`config.mk`:
```
export PLATFORM = asap7
export DESIGN_NAME = fetch_unit
export DESIGN_NICKNAME = d
export VERILOG_FILES = /design/src/rtl/fetch_pkg.sv /design/src/rtl/fetch_queue.sv /design/src/rtl/fetch_unit.sv
export SDC_FILE = /design/constraint.sdc
export NUM_CORES = 1
export LEC_CHECK = 0
export BUFFER_PORTS_ARGS = -buffer_cell BUFx4_ASAP7_75t_R
export CORE_UTILIZATION = 45
export CORNER = BC
export DETAILED_ROUTE_END_ITERATION = 12
export PLACE_DENSITY = 0.74
export SLEW_MARGIN = 20
export SYNTH_ARGS = -nofsm -noshare
export SYNTH_HDL_FRONTEND = slang
export SYNTH_HIERARCHICAL = 1
export SYNTH_MINIMUM_KEEP_SIZE = 0
export SYNTH_SLANG_ARGS = --single-unit
```
`constraint.sdc`:
```
# times in ps, capacitances in fF
create_clock -name clk -period 610 [get_ports clk]
set_input_delay 183 -clock clk [delete_from_list [all_inputs] [get_ports clk]]
set_output_delay 183 -clock clk [all_outputs]
set_load 1 [all_outputs]
```
`src/rtl/fetch_pkg.sv`:
```
// Shared types and default sizing for the instruction fetch unit and its queue.
package fetch_pkg;

  typedef enum logic [0:0] {
    RUN   = 1'b0,
    DRAIN = 1'b1
  } fetch_state_t;

  localparam int DEF_ADDR_WIDTH  = 64;
  localparam int DEF_INSTR_WIDTH = 32;
  localparam int DEF_DEPTH       = 2;

  // Bits needed to count 0..n inclusive.
  function automatic int cnt_width(input int n);
    return $clog2(n + 1);
  endfunction

  function automatic int ptr_width(input int n);
    return (n > 1) ? $clog2(n) : 1;
  endfunction

endpackage

```
`src/rtl/fetch_queue.sv`:
```
// In-order fetch buffer: slots are allocated at request time and filled when the
// matching response returns; only a filled head slot is presented to decode.
module fetch_queue
  import fetch_pkg::*;
#(
  parameter int ADDR_WIDTH  = DEF_ADDR_WIDTH,
  parameter int INSTR_WIDTH = DEF_INSTR_WIDTH,
  parameter int DEPTH       = DEF_DEPTH,
  parameter int CW          = cnt_width(DEPTH)
) (
  input  logic                   clk,
  input  logic                   reset,
  input  logic                   clear,
  input  logic                   alloc,
  input  logic [ADDR_WIDTH-1:0]  alloc_pc,
  input  logic                   fill,
  input  logic [INSTR_WIDTH-1:0] fill_instr,
  input  logic                   pop,
  output logic                   head_valid,
  output logic [ADDR_WIDTH-1:0]  head_pc,
  output logic [INSTR_WIDTH-1:0] head_instr,
  output logic [CW-1:0]          used,
  output logic [CW-1:0]          pending
);

  localparam int PW = ptr_width(DEPTH);

  logic [PW-1:0]          head_reg, tail_reg, fill_ptr_reg;
  logic [CW-1:0]          used_reg, pending_reg;
  logic [ADDR_WIDTH-1:0]  pc_mem    [DEPTH];
  logic [INSTR_WIDTH-1:0] instr_mem [DEPTH];
  logic [DEPTH-1:0]       filled_reg;
  logic [DEPTH-1:0]       alloc_hit, fill_hit, pop_hit;
  logic                   alloc_en, fill_en, pop_en;

  function automatic logic [PW-1:0] next_ptr(input logic [PW-1:0] p);
    return (p == PW'(DEPTH - 1)) ? '0 : p + PW'(1);
  endfunction

  // Responses with nothing outstanding are dropped here, never counted.
  assign alloc_en = alloc && (used_reg != CW'(DEPTH));
  assign fill_en  = fill && (pending_reg != '0);
  assign pop_en   = pop && filled_reg[head_reg];

  genvar gi;
  generate
    for (gi = 0; gi < DEPTH; gi++) begin : g_hit
      assign alloc_hit[gi] = alloc_en && (tail_reg == PW'(gi));
      assign fill_hit[gi]  = fill_en && (fill_ptr_reg == PW'(gi));
      assign pop_hit[gi]   = pop_en && (head_reg == PW'(gi));
    end
  endgenerate

  always_ff @(posedge clk) begin
    if (reset) begin
      for (int i = 0; i < DEPTH; i++) begin
        pc_mem[i]     <= '0;
        instr_mem[i]  <= '0;
        filled_reg[i] <= 1'b0;
      end
    end else if (clear) begin
      filled_reg <= '0;
    end else begin
      for (int i = 0; i < DEPTH; i++) begin
        if (alloc_hit[i]) begin
          pc_mem[i]     <= alloc_pc;
          filled_reg[i] <= 1'b0;
        end
        if (fill_hit[i]) begin
          instr_mem[i]  <= fill_instr;
          filled_reg[i] <= 1'b1;
        end
        if (pop_hit[i]) begin
          filled_reg[i] <= 1'b0;
        end
      end
    end
  end

  always_ff @(posedge clk) begin
    if (reset || clear) begin
      head_reg     <= '0;
      tail_reg     <= '0;
      fill_ptr_reg <= '0;
      used_reg     <= '0;
      pending_reg  <= '0;
    end else begin
      if (alloc_en) tail_reg <= next_ptr(tail_reg);
      if (fill_en)  fill_ptr_reg <= next_ptr(fill_ptr_reg);
      if (pop_en)   head_reg <= next_ptr(head_reg);
      used_reg    <= used_reg + CW'(alloc_en) - CW'(pop_en);
      pending_reg <= pending_reg + CW'(alloc_en) - CW'(fill_en);
    end
  end

  assign head_valid = filled_reg[head_reg];
  assign head_pc    = pc_mem[head_reg];
  assign head_instr = instr_mem[head_reg];
  assign used       = used_reg;
  assign pending    = pending_reg;

endmodule

```
`src/rtl/fetch_unit.sv`:
```
// Instruction fetch: issues PC requests to instruction memory, buffers responses
// in order for decode, and discards stale responses after a redirect.
module fetch_unit
  import fetch_pkg::*;
#(
  parameter int ADDR_WIDTH  = DEF_ADDR_WIDTH,
  parameter int INSTR_WIDTH = DEF_INSTR_WIDTH,
  parameter int DEPTH       = DEF_DEPTH
) (
  input  logic                   clk,
  input  logic                   reset,
  input  logic [ADDR_WIDTH-1:0]  pc_reg,
  output logic                   pc_stall,
  input  logic                   flush,
  output logic                   imem_req_valid,
  input  logic                   imem_req_ready,
  output logic [ADDR_WIDTH-1:0]  imem_req_addr,
  input  logic                   imem_rsp_valid,
  input  logic [INSTR_WIDTH-1:0] imem_rsp_data,
  output logic                   id_valid,
  input  logic                   id_ready,
  output logic [ADDR_WIDTH-1:0]  id_pc,
  output logic [INSTR_WIDTH-1:0] id_instr
);

  localparam int CW = cnt_width(DEPTH);

  fetch_state_t  state_reg;
  logic [CW-1:0] drop_cnt_reg, drop_next, outstanding, used, pending;
  logic          issue, accept, fill, pop, head_valid;

  // Occupancy comes from registered state, so a pop cannot free a slot for the same cycle.
  assign issue          = !reset && (state_reg == RUN) && !flush && (used < CW'(DEPTH));
  assign imem_req_valid = issue;
  assign imem_req_addr  = pc_reg;
  assign accept         = issue && imem_req_ready;
  assign pc_stall       = !accept;

  assign fill     = imem_rsp_valid && (state_reg == RUN) && !flush;
  assign id_valid = head_valid;
  assign pop      = head_valid && id_ready && !flush;

  // While draining the queue is empty and drop_cnt alone tracks in-flight requests.
  assign outstanding = (state_reg == DRAIN) ? drop_cnt_reg : pending;
  assign drop_next   = (imem_rsp_valid && (outstanding != '0)) ? outstanding - CW'(1) : outstanding;

  always_ff @(posedge clk) begin
    if (reset) begin
      state_reg    <= RUN;
      drop_cnt_reg <= '0;
    end else if (flush) begin
      drop_cnt_reg <= drop_next;
      state_reg    <= (drop_next != '0) ? DRAIN : RUN;
    end else if (state_reg == DRAIN) begin
      drop_cnt_reg <= drop_next;
      if (drop_next == '0) state_reg <= RUN;
    end
  end

  fetch_queue #(
    .ADDR_WIDTH (ADDR_WIDTH),
    .INSTR_WIDTH(INSTR_WIDTH),
    .DEPTH      (DEPTH),
    .CW         (CW)
  ) u_queue (
    .clk       (clk),
    .reset     (reset),
    .clear     (flush),
    .alloc     (accept),
    .alloc_pc  (pc_reg),
    .fill      (fill),
    .fill_instr(imem_rsp_data),
    .pop       (pop),
    .head_valid(head_valid),
    .head_pc   (id_pc),
    .head_instr(id_instr),
    .used      (used),
    .pending   (pending)
  );

endmodule

```
`asap7_excerpts/config.mk`:
```
# From asap7/config.mk (excerpt)
# A value set with ?= is a default, which the design's own settings replace.
export DONT_USE_CELLS          = *x1p*_ASAP7* *xp*_ASAP7*
export DONT_USE_CELLS          += SDF* ICG*
export MIN_ROUTING_LAYER       ?= M2
export MIN_CLK_ROUTING_LAYER   ?= M4
export MAX_ROUTING_LAYER       ?= M7
```
`asap7_excerpts/tech.lef`:
```
# From asap7/lef/asap7_tech_1x_201209.lef (excerpt)
LAYER M1
  TYPE ROUTING ;
  DIRECTION VERTICAL ;
  PITCH 0.036 ;
  WIDTH 0.018 ;
END M1
LAYER M2
  TYPE ROUTING ;
  DIRECTION HORIZONTAL ;
  WIDTH 0.018 ;
  PITCH 0.045 0.036 ;
END M2
LAYER M3
  TYPE ROUTING ;
  DIRECTION VERTICAL ;
  PITCH 0.036 ;
  WIDTH 0.018 ;
END M3
LAYER M4
  TYPE ROUTING ;
  DIRECTION HORIZONTAL ;
  PITCH 0.048 ;
  WIDTH 0.024 ;
END M4
LAYER M5
  TYPE ROUTING ;
  DIRECTION VERTICAL ;
  PITCH 0.048 ;
  WIDTH 0.024 ;
END M5
LAYER M6
  TYPE ROUTING ;
  DIRECTION HORIZONTAL ;
  PITCH 0.064 ;
  WIDTH 0.032 ;
END M6
LAYER M7
  TYPE ROUTING ;
  DIRECTION VERTICAL ;
  PITCH 0.064 ;
  WIDTH 0.032 ;
  TYPE ROUTING ;
  DIRECTION VERTICAL ;
END M7
# From asap7/lef/asap7sc7p5t_28_R_1x_220121a.lef (excerpt)
SITE asap7sc7p5t
  CLASS CORE ;
  SIZE 0.054 BY 0.270 ;
END asap7sc7p5t
```
`asap7_excerpts/setRC.tcl`:
```
# From asap7/setRC.tcl (excerpt)
# kohm/um and fF/um, for estimates until the routed wires are extracted.
set_layer_rc -layer M2 -resistance 4.62311E-02 -capacitance 1.84542E-01
set_layer_rc -layer M3 -resistance 3.63251E-02 -capacitance 1.53955E-01
set_layer_rc -layer M4 -resistance 2.03083E-02 -capacitance 1.89434E-01
set_layer_rc -layer M5 -resistance 1.93005E-02 -capacitance 1.71593E-01
set_layer_rc -layer M6 -resistance 1.18619E-02 -capacitance 1.76146E-01
set_layer_rc -layer M7 -resistance 1.25311E-02 -capacitance 1.47030E-01
set_wire_rc -signal -resistance 3.23151E-02 -capacitance 1.73323E-01
set_wire_rc -clock -resistance 5.13971E-02 -capacitance 1.44549E-01
```
`asap7_excerpts/cells.lib`:
```
/* Parts of the Liberty data used for synthesis and timing (excerpt, values as in the source).
   Cells: for some kinds of gate, the type with the most total area after synthesis of the first
   run. It also covers part of the worst setup path after layout of the first run. Some of that
   path's arcs have their delay table, in full. Of an arc's conditions, only those that set its
   delay on the path are kept. Units and nominal conditions, the same in each file, are given once.
   Other cells, attributes and tables are omitted. */
/* asap7/lib/NLDM/asap7sc7p5t_AO_RVT_FF_nldm_211120.lib.gz */
library (asap7sc7p5t_AO_RVT_FF_nldm_211120) {
  delay_model : table_lookup;
  capacitive_load_unit (1,ff);
  leakage_power_unit : "1pW";
  time_unit : "1ps";
  voltage_unit : "1V";
  nom_temperature : 0;
  nom_voltage : 0.77;
  operating_conditions (PVT_0P77V_0C) {
    process : 1;
    temperature : 0;
    voltage : 0.77;
  }
  cell (AO21x1_ASAP7_75t_R) {
    area : 0.08748;
    leakage_power () {
      value : 82.0151;
    }
    pin (Y) {
      direction : output;
      function : "(A1 * A2) + (B)";
      max_capacitance : 46.08;
    }
    pin (A1) {
      direction : input;
      capacitance : 0.620008;
    }
    pin (A2) {
      direction : input;
      capacitance : 0.634173;
    }
    pin (B) {
      direction : input;
      capacitance : 0.634463;
    }
  }
}
/* asap7/lib/NLDM/asap7sc7p5t_INVBUF_RVT_FF_nldm_220122.lib.gz */
library (asap7sc7p5t_INVBUF_RVT_FF_nldm_211120) {
  lu_table_template (delay_template_7x7_x1) {
    variable_1 : input_net_transition;
    variable_2 : total_output_net_capacitance;
  }
  cell (BUFx4_ASAP7_75t_R) {
    area : 0.10206;
    pin (Y) {
      direction : output;
      function : "A";
      max_capacitance : 184.32;
      timing () {
        related_pin : "A";
        timing_sense : positive_unate;
        timing_type : combinational;
        cell_rise (delay_template_7x7_x1) {
          index_1 ("5, 10, 20, 40, 80, 160, 320");
          index_2 ("2.88, 5.76, 11.52, 23.04, 46.08, 92.16, 184.32");
          values ( \
            "17.9418, 20.6091, 25.1072, 33.219, 48.7811, 79.6383, 141.174", \
            "19.4929, 22.2241, 26.7628, 34.855, 50.4022, 81.2992, 142.764", \
            "22.6094, 25.2545, 29.7397, 37.8495, 53.421, 84.278, 145.832", \
            "27.7883, 30.476, 35.002, 43.107, 58.6292, 89.4103, 150.934", \
            "34.7753, 37.6131, 42.2646, 50.5174, 65.9695, 96.7845, 158.318", \
            "43.6238, 46.7362, 51.6279, 59.911, 75.4447, 106.239, 167.872", \
            "54.4614, 57.9455, 63.2893, 71.9323, 87.4687, 118.128, 179.494" \
          );
        }
      }
    }
    pin (A) {
      direction : input;
      capacitance : 0.581966;
    }
  }
}
/* asap7/lib/NLDM/asap7sc7p5t_OA_RVT_FF_nldm_211120.lib.gz */
library (asap7sc7p5t_OA_RVT_FF_nldm_211120) {
  lu_table_template (delay_template_7x7_x1) {
    variable_1 : input_net_transition;
    variable_2 : total_output_net_capacitance;
  }
  cell (OA21x2_ASAP7_75t_R) {
    area : 0.10206;
    leakage_power () {
      value : 118.393;
    }
    pin (Y) {
      direction : output;
      function : "(A1 * B) + (A2 * B)";
      max_capacitance : 92.16;
      timing () {
        related_pin : "B";
        timing_sense : positive_unate;
        timing_type : combinational;
        when : "(A1 * !A2)";
        cell_rise (delay_template_7x7_x1) {
          index_1 ("5, 10, 20, 40, 80, 160, 320");
          index_2 ("1.44, 2.88, 5.76, 11.52, 23.04, 46.08, 92.16");
          values ( \
            "16.2206, 18.7715, 23.1502, 31.1067, 46.4611, 76.8978, 137.659", \
            "17.1387, 19.688, 24.067, 32.0298, 47.3849, 77.8255, 138.587", \
            "18.9316, 21.4773, 25.8598, 33.8223, 49.1643, 79.6105, 140.368", \
            "21.713, 24.3251, 28.7729, 36.8195, 52.1936, 82.6403, 143.418", \
            "25.7161, 28.3808, 32.8934, 40.9589, 56.4464, 86.9932, 147.727", \
            "31.0501, 33.8855, 38.5195, 46.6284, 62.1785, 92.6434, 153.608", \
            "37.5161, 40.666, 45.6937, 54.1401, 69.7116, 100.244, 161.192" \
          );
        }
      }
    }
    pin (A1) {
      direction : input;
      capacitance : 0.618357;
    }
    pin (A2) {
      direction : input;
      capacitance : 0.64849;
    }
    pin (B) {
      direction : input;
      capacitance : 0.636321;
    }
  }
}
/* asap7/lib/NLDM/asap7sc7p5t_SIMPLE_RVT_FF_nldm_211120.lib.gz */
library (asap7sc7p5t_SIMPLE_RVT_FF_nldm_250407) {
  cell (AND3x1_ASAP7_75t_R) {
    area : 0.08748;
    cell_leakage_power : 64.4823;
    leakage_power () {
      value : 64.4823;
    }
    pin (Y) {
      direction : output;
      function : "(A * B * C)";
      max_capacitance : 46.08;
    }
    pin (A) {
      direction : input;
      capacitance : 0.653322;
    }
    pin (B) {
      direction : input;
      capacitance : 0.612447;
    }
    pin (C) {
      direction : input;
      capacitance : 0.645417;
    }
  }
  cell (NOR2x1_ASAP7_75t_R) {
    area : 0.08748;
    cell_leakage_power : 45.8729;
    leakage_power () {
      value : 45.8729;
    }
    pin (Y) {
      direction : output;
      function : "(!A * !B)";
      max_capacitance : 46.08;
    }
    pin (A) {
      direction : input;
      capacitance : 1.08944;
    }
    pin (B) {
      direction : input;
      capacitance : 1.10419;
    }
  }
}
/* asap7/lib/NLDM/asap7sc7p5t_SEQ_RVT_FF_nldm_220123.lib */
library (asap7sc7p5t_SEQ_RVT_FF_nldm_220123) {
  cell (DFFHQNx1_ASAP7_75t_R) {
    area : 0.2916;
    leakage_power () {
      value : 150.698;
    }
    pin (QN) {
      direction : output;
      function : "IQN";
      max_capacitance : 46.08;
    }
    pin (CLK) {
      direction : input;
      capacitance : 0.52201;
    }
    pin (D) {
      direction : input;
      capacitance : 0.62135;
    }
    ff (IQN,IQNN) {
      clocked_on : "CLK";
      next_state : "!D";
    }
  }
}
```
The excerpt's cells in the synthesized netlist of the first run
{ "synth_cell_usage": {"columns": ["lib_cell", "count", "total_area_um2"], "rows": [
  ["DFFHQNx1", 205, 59.778],
  ["NOR2x1", 134, 11.722],
  ["AND3x1", 132, 11.547],
  ["AO21x1", 123, 10.760],
  ["OA21x2", 103, 10.512],
  ["types not in the excerpt (24)", 507, 42.180],
  ["total", 1204, 146.500]
]} }

Slew, load and delay along the final worst setup path of the first run
Extracted parasitics: loads include the wires, and delays are computed at the effective capacitance, not at the whole load.
{ "layout_launch": {"path_type": "reg2out", "launch_clk_at_ps": 69.3} }
{ "layout_path_arcs": {"columns": ["lib_cell", "pins", "edges", "input_wire_delay_ps", "in_slew_ps", "fanout", "load_cap_fF", "arc_delay_ps"], "rows": [
  ["DFFHQNx3", "CLK->QN", "rise->fall", 0.0, 12.0, 68, 69.40, 100.6],
  ["BUFx6f", "A->Y", "fall->fall", 27.8, 170.7, 38, 37.25, 49.5],
  ["NAND2x1", "B->Y", "fall->rise", 8.3, 49.0, 1, 0.69, 14.2],
  ["OA21x2", "B->Y", "rise->rise", 0.1, 15.4, 1, 0.98, 17.3],
  ["BUFx4", "A->Y", "rise->rise", 0.1, 8.4, 1, 1.20, 17.4]
]} }
{ "layout_capture": {"arrival_time_ps": 304.6, "t_required_ps": 427.0, "path_slack_ps": 122.4} }

==> results.cfg, run 1 <==
[run_status]
outcome = finished clean

[grt]
m2_usage = 0.188
grt_pass1_wl_um = 4440
grt.total_usage = 0.0818
grt_pass1_vias = 9370
use_m3 = 0.156
overflow = 0
busiest_layer = M2
grt_max_degree = 69
m4_usage = 0.0300

[cts]
clock-sinks = 205
cts_setup_buffers = 0
cts_buffer_depth = 3
cts_tree = done
cts_max_level = 1
clock-root-buffer = BUFx4
post_cts_resized = 0
clkLatencyLatePin_ps = 70
clk_pin_slew_ps = 12
cts_buffers = 24
holdBufCountCts = 0

[placement]
portBuffers = 264
place.gp.congestion = 0.531
dp_hpwl_um = 1940
dp.cells = 1468

[layout]
largest_reg_flops = 128
fin_util = 0.533
final_cells = 1511
reg_top3 = u_queue/pc_mem: 128 flops, u_queue/instr_mem: 64 flops
syn2layout_area_growth_pct = 16.6
nNetsFinal = 1464
drive_gt1_frac = 0.384
regMostFlops = u_queue/pc_mem
diodes = 0

[yosys]
syn_area_per_cell_um2 = 0.122
synth_flop_cell = DFFHQNx1
ys_ff_latch = 205
yosys.area.top_type = DFFHQNx1
synthesis.nets = 1306
netlist-cell-type-count = 29
async_flop_share = 0
yosysWarnings = 33
synthCells = 1204
synth_most_common_cell = DFFHQNx1
yosysTopAreaCellShare = 0.408
netlist_area_um2 = 147
synth_commonest_cells = DFFHQNx1, INVx1, NOR2x1
ys_top_cells_by_area = DFFHQNx1, NOR2x1, AND3x1
ys_seq_area_frac = 0.408

[power]
p_switching_mw = 0.227
combPwrFrac = 0.097
power.share.clock = 0.400
intPower_mw = 0.804
leakage_nw = 120
swShare = 0.220
seq_power_share = 0.504
power.density_nw_per_um2 = 6040
irDropWorstVdd_mv = 2.01

[timing]
slew_violations = 0
relSlewSlack = 0.374
tns_ps = 0
max_slew.worst_pin.slew_ps = 200
period_minus_slack_ps = 488
fmaxAchievable_mhz = 2050
setup_viol_count_final = 0
final_hold_viol_count = 0
finClkSkew_ps = 4.38
rsz0062_at_grt = no
finalCritPeriodShare = 0.799

[die]
die_h_um = 20.0
core-area_um2 = 320
die_area_um2 = 402
io_pins = 265
die_w_um = 20.0
initial_core_util = 0.457
row_count = 66

[critical_path]
cp.required_ps = 427
worstPathMaxFanout = 68
worstSetupPathType = reg -> out
arrival_ps = 305
end_kind = output port
startpoint_type = flop

[routing]
vias = 9928
route.m3.wl_um = 1280
m2_length_um = 1110
dr_wl_m4_um = 269
drt_first_iter_violations = 205
drc_errors = 0
wirelength_um = 2810
wire_per_inst_um = 1.86
avgViaCountPerCell = 6.57
final_antenna_net_count = 0
first_pass_iters = 4

[flow_run]
maxCapViolations = 0

[min_path]
min_path_type = reg -> reg
## stage by stage
| stage | area [um2] | hold WS, ps | total power [mW] | setup WS, ps |
|---|---|---|---|---|
| CTS | 171 | 42.1 | 1.04 | 119 |
| global placement | 164 | 39.9 | 0.634 | 140 |
| finish | 171 | 42.1 | 1.03 | 122 |
| floorplan | 147 | 38.3 | 0.605 | 181 |
| detailed placement | 165 | 41.3 | 0.635 | 139 |
| global route | 171 | 44.7 | 1.06 | 100 |
## path summary, 6_finish.rpt
check                                      from                    end  slack (ps)  depth (start not counted)
worst min register to register  drop_cnt_reg[0]        drop_cnt_reg[0]          42                          1
worst max register to register        state_reg  u_queue/pc_mem[1][37]         322                          8
worst max-delay path                       flop              id_pc[46]         122                          4
worst min-delay path            drop_cnt_reg[0]        drop_cnt_reg[0]          42                          1
## critical path, stage by stage, from the launching register on
cell and delay, ps:
DFFHQNx3 101, BUFx6f 49, NAND2x1 14, OA21x2 17
BUFx4 17
## power groups by stage
| stage | logic [mW] | clock network [mW] | registers, mW |
|---|---|---|---|
| 2_1_floorplan | 0.0703 | 0 | 0.535 |
| 3_3_place_gp | 0.0984 | 0 | 0.535 |
| 3_5_place_dp | 0.100 | 0 | 0.535 |
| 4_1_cts | 0.100 | 0.419 | 0.519 |
| 5_1_grt | 0.104 | 0.434 | 0.519 |
| 6_report | 0.0996 | 0.412 | 0.519 |
## kinds of logic (layout without fill, tap and decap cells)
logic type | count (synthesis) | after routing | synth area share
AOI/OAI and AO/OA | 318 | 318 | 0.212
xor gates and xnor gates | 6 | 6 | 0.00657
buffers and inverters | 292 | 467 | 0.143
DFF | 205 | 205 | 0.408
and+or+nand+nor | 383 | 383 | 0.231
## area by class of cell
cell class | instances | area [um2]
fillers | 1671 | 150
flip-flops and latches | 205 | 59.8
multi-input cells | 707 | 65.8
repair buffers | 279 | 28.9
clock buffers | 43 | 5.96
well taps | 132 | 3.85
inverters | 145 | 6.43
## layout by cell type, fill, tap and decap left out, types with 5 or more instances in the layout
master	instances
AND2x2	5
BUFx4	267
XNOR2x2	6
OA21x2	103
BUFx6f	7
NAND2x1	101
NOR2x1	134
BUFx2	12
AO21x2	81
INVx1	142
BUFx8	22
BUFx3	6
AND3x1	132
DFFHQNx1	204
AO21x1	123
## metal layers
| metal | share of wire | vias to the layer above |
|---|---|---|
| M3 | 0.46 | 516 |
| M2 | 0.40 | 5115 |
| M6 | 0 | 0 |
| M5 | 0.053 | 0 |
| M4 | 0.096 | 178 |
| M7 | 0 | - |
| M1 | - | 4119 |
No activity file was read; power rests on OpenSTA's default activity.
==> inputs of run 2 (changes only) <==
--- a/config.mk
+++ b/config.mk
@@ -9,7 +9,7 @@
 export CORE_UTILIZATION = 45
 export CORNER = BC
 export DETAILED_ROUTE_END_ITERATION = 12
-export PLACE_DENSITY = 0.74
+export PLACE_DENSITY = 0.76
 export SLEW_MARGIN = 20
 export SYNTH_ARGS = -nofsm -noshare
 export SYNTH_HDL_FRONTEND = slang
==> constraint.sdc (replaced) <==
# times in ps, capacitances in fF
create_clock -name clk -period 430 [get_ports clk]
set_input_delay 129 -clock clk [delete_from_list [all_inputs] [get_ports clk]]
set_output_delay 129 -clock clk [all_outputs]
set_load 1 [all_outputs]
==> run 2 against run 1 <==
Critical path depth stayed put. Flip-flop and latch count stayed put. First-iteration DRC count is 2.9% lower. Clock-buffer cell count stayed put. Non-clock buffer count is 14 higher. Global-route usage is 0.37 points higher. Total power is 41% higher. Sequential share of layout area is 0.27 points lower. Cell area is 0.77% higher. Critical path type unchanged. Critical endpoint is now id_instr[21]. Largest cell class unchanged.
==> results.cfg, run 2 (synthesis results as in run 1) <==
[placement]
portBuffers = 264
place.gp.congestion = 0.547
dp_hpwl_um = 2090

[grt]
grt_pass1_vias = 9611
grt.total_usage = 0.0855
overflow = 0
grt_pass1_wl_um = 4590
grt_max_degree = 42

[critical_path]
cp.required_ps = 301
cp_num_buf_inv = 2
cpMaxStageDelayCell = DFFHQNx3
path_cells = BUFx6f, NAND2x1, OA21x2, BUFx4
end_kind = output port
worstPathMaxFanout = 41
cp_slowest_stage_delay_ps = 93
critPathTopFamily = flip-flops
startpoint_type = flop
arrival_ps = 274
worstSetupPathType = reg -> out

[power]
irDropWorstVdd_mv = 2.28
power.density_nw_per_um2 = 8480
finalPower_mw = 1.46
leakage_nw = 121

[timing]
finalCritPeriodShare = 0.937
tns_ps = 0
period_minus_slack_ps = 403
max_slew.worst_pin.slew_ps = 121
final_hold_viol_count = 0
setup_viol_count_final = 0
rsz0062_at_grt = no
fmaxAchievable_mhz = 2480
whs_ps = 41.3
finClkSkew_ps = 4.53
relSlewSlack = 0.621
slew_violations = 0

[routing]
wire_per_inst_um = 1.91
first_pass_iters = 3
avgViaCountPerCell = 6.59
final_antenna_net_count = 0
vias = 10100
drc_errors = 0
drt_first_iter_violations = 199
wirelength_um = 2920

[cts]
cts_max_level = 1
clkLatencyLatePin_ps = 71
clk_pin_slew_ps = 12
cts_tree = done
cts_buffers = 25
cts_setup_buffers = 0
post_cts_resized = 0
holdBufCountCts = 0
clock-root-buffer = BUFx4
clock-sinks = 205
cts_buffer_depth = 3

[die]
core-area_um2 = 320
initial_core_util = 0.457
die_h_um = 20.0
die_area_um2 = 402
io_pins = 265
row_count = 66
die_w_um = 20.0

[layout]
syn2layout_area_growth_pct = 17.4
diodes = 0
nNetsFinal = 1479
regMostFlops = u_queue/pc_mem
drive_gt1_frac = 0.391
final_common_cell = BUFx4
layout_common_cells = BUFx4, DFFHQNx1, INVx1, NOR2x1, AND3x1
reg_top3 = u_queue/pc_mem: 128 flops, u_queue/instr_mem: 64 flops
largest_reg_flops = 128
multi_input_area_um2 = 65.8
ff_latch_area_um2 = 59.8
num-fill-cells = 1613

[run_status]
outcome = finished clean

[min_path]
min_path_type = reg -> reg

[flow_run]
maxCapViolations = 0
==> run 2: path summary, 6_finish.rpt <==
kind                    from               endpoint  slack [ps]  cells after the start
max                     flop           id_instr[21]          27                      4
min reg2reg  drop_cnt_reg[0]        drop_cnt_reg[0]          41                      1
min          drop_cnt_reg[0]        drop_cnt_reg[0]          41                      1
max reg2reg        state_reg  u_queue/pc_mem[1][60]         165                      8
==> run 2: where the power goes <==
group	leakage, nW	switching, mW	internal [mW]
combinational	82.8	0.0669	0.0754
sequential	33.9	0.00575	0.731
clock	4.72	0.262	0.317
==> run 2: area by class of cell <==
class                           instances  area share
Timing Repair Buffer                  293       0.175
Multi-Input combinational cell        707       0.382
Sequential cell                       205       0.348
Tap cell                              132      0.0224
Clock buffer                           43      0.0330
Clock inverter                          2     0.00229
Inverter                              145      0.0374
==> run 2: stage by stage <==
| step | utilization | std cells | setup slack [ps] | cell area, um2 |
|---|---|---|---|---|
| 6_report | 0.537 | 1527 | 27.3 | 172 |
| 5_1_grt | 0.537 | 1527 | 17.6 | 172 |
| 3_5_place_dp | 0.518 | 1482 | 66.6 | 166 |
| 2_1_floorplan | - | 1204 | 109 | 147 |
| 3_3_place_gp | 0.518 | 1482 | 67.6 | 166 |
| 4_1_cts | 0.537 | 1527 | 31.3 | 172 |
==> run 2: per-layer routing <==
metal / global-route usage / vias up / wire length (um)
M7: 0 / - / 0
M6: 0 / 0 / 0
M5: 0.0279 / 2 / 142
M4: 0.0342 / 174 / 302
M3: 0.164 / 551 / 1320
M2: 0.193 / 5183 / 1160
M1: - / 4150 / -
==> inputs of run 3 (changes only) <==
--- a/config.mk
+++ b/config.mk
@@ -9,7 +9,7 @@
 export CORE_UTILIZATION = 45
 export CORNER = BC
 export DETAILED_ROUTE_END_ITERATION = 12
-export PLACE_DENSITY = 0.76
+export PLACE_DENSITY = 0.74
 export SLEW_MARGIN = 20
 export SYNTH_ARGS = -nofsm -noshare
 export SYNTH_HDL_FRONTEND = slang
==> constraint.sdc (replaced) <==
# times in ps, capacitances in fF
create_clock -name clk -period 380 [get_ports clk]
set_input_delay 114 -clock clk [delete_from_list [all_inputs] [get_ports clk]]
set_output_delay 114 -clock clk [all_outputs]
set_load 1 [all_outputs]
==> run 3 against run 2 <==
The flow now finishes with violations (negative setup slack). Setup slack got worse by 33 ps. Clock-buffer cell count shrank 4. Wire length decreased by 3.6%. Clock skew down 0.42 ps. Combinational power rose by 13%. Cell count fell by 0.92%. Clock power grew 14%. Non-clock buffer count shrank 10. Largest cell class unchanged. Largest power group unchanged.
==> results.cfg, run 3 (synthesis results as in run 1) <==
[layout]
nNetsFinal = 1469
reg_top3 = u_queue/pc_mem: 128 flops, u_queue/instr_mem: 64 flops
multi_input_area_um2 = 66.1
regMostFlops = u_queue/pc_mem
ff_latch_area_um2 = 59.8
syn2layout_area_growth_pct = 17.0
fin_util = 0.535
diodes = 0
num-fill-cells = 1677
final_common_cell = BUFx4
largest_reg_flops = 128
layout_common_cells = BUFx4, DFFHQNx1, INVx1, NOR2x1, AND3x1
drive_gt1_frac = 0.388

[timing]
max_slew.worst_pin.slew_ps = 185
finClkSkew_ps = 4.11
setup_viol_count_final = 15
relSlewSlack = 0.420
fmaxAchievable_mhz = 2590
final_hold_viol_count = 0
finalCritPeriodShare = 1.02
setup_ws_ps = -6.17
period_minus_slack_ps = 386
slew_violations = 0

[critical_path]
worstPathMaxFanout = 72
startpoint_type = flop
end_kind = output port
worstSetupPathType = reg -> out
rr_worst_depth = 8
cp.required_ps = 266
arrival_ps = 272

[grt]
grt.total_usage = 0.0826
grt_pass1_vias = 9574
grt_pass1_wl_um = 4470
grt_max_degree = 75
overflow = 0

[cts]
holdBufCountCts = 0
clk_pin_slew_ps = 11
cts_tree = done
cts_setup_buffers = 0
cts_max_level = 1
clkLatencyLatePin_ps = 71
clock-sinks = 205
post_cts_resized = 0
clock-root-buffer = BUFx4
cts_buffers = 25
cts_buffer_depth = 3

[routing]
wire_per_inst_um = 1.86
avgViaCountPerCell = 6.52
drt_first_iter_violations = 223
drc_errors = 0
vias = 9864
wirelength_um = 2810
first_pass_iters = 4
final_antenna_net_count = 0

[power]
leakage_nw = 121
irDropWorstVdd_mv = 3.13
power.density_nw_per_um2 = 9640

[run_status]
violations = negative setup slack
outcome = complete, but fails checks

[min_path]
min_path_type = reg -> reg
min_delay_path_depth = 1

[die]
die_area_um2 = 402
initial_core_util = 0.457
row_count = 66
io_pins = 265
die_h_um = 20.0
core-area_um2 = 320
die_w_um = 20.0

[placement]
dp_hpwl_um = 1940
place_ws_ps = 36.9
portBuffers = 264
place.gp.congestion = 0.530

[flow_run]
maxCapViolations = 0
-- run 3: changes by cell type in the layout (fill, tap and decap cells not counted) --
cell	previous run	this run
BUFx12	0	2
NAND2x2	0	5
BUFx3	18	9
BUFx4f	5	3
CKINVDCx5p33	1	0
BUFx6f	11	9
BUFx2	13	9
BUFx24	0	1
NAND2x1	101	96
INVx5	1	2
-- run 3: worst paths after layout --
path	end	slack [ps]	startpoint
worst max register to register	u_queue/pc_mem[1][50]	107	state_reg
worst min-delay path	drop_cnt_reg[0]	40	drop_cnt_reg[0]
worst min register to register	drop_cnt_reg[0]	40	drop_cnt_reg[0]
worst max-delay path	id_pc[51]	-6	flop
-- run 3: worst max-delay path: stages, from the launching register on --
cell and delay (ps):
DFFHQNx3 56, BUFx6f 25, NAND2x1 28, OA21x2 19
BUFx4 18
-- run 3: power by group --
group          switching (mW)  leakage, nW  internal, mW  total, mW
clock network           0.291         4.82         0.368      0.658
registers             0.00654         33.9         0.827      0.834
logic                  0.0752         81.8        0.0859      0.161
total                   0.372          121          1.28       1.65
-- run 3: layer usage --
metal	vias to the layer above	GRT usage	part of all wire	wire [um]
M7	-	0	0	0
M6	0	0	0	0
M5	0	0.0306	0.057	159
M4	189	0.0306	0.092	260
M3	475	0.159	0.46	1290
M2	5074	0.185	0.39	1110
M1	4126	-	-	-
-- run 3: cell type report --
type / count / share of cell area
tap: 132 / 0.0225
inverter: 145 / 0.0375
clock inverter: 2 / 0.00102
timing repair buffer: 283 / 0.172
sequential: 205 / 0.349
clock buffer: 39 / 0.0328
multi-input combinational: 707 / 0.385
-- run 3: metrics by stage --
stage                     TNS, ps  hold WS (ps)  instance area [um2]  power, mW  instances
after floorplan                 0          38.3                  147      0.972       1204
after global placement          0          39.9                  165       1.02       1472
after detailed placement        0          40.3                  165       1.02       1472
after CTS                       0          40.7                  171       1.66       1513
after global routing        -98.1          41.8                  171       1.69       1513
final                       -62.8          40.3                  171       1.65       1513
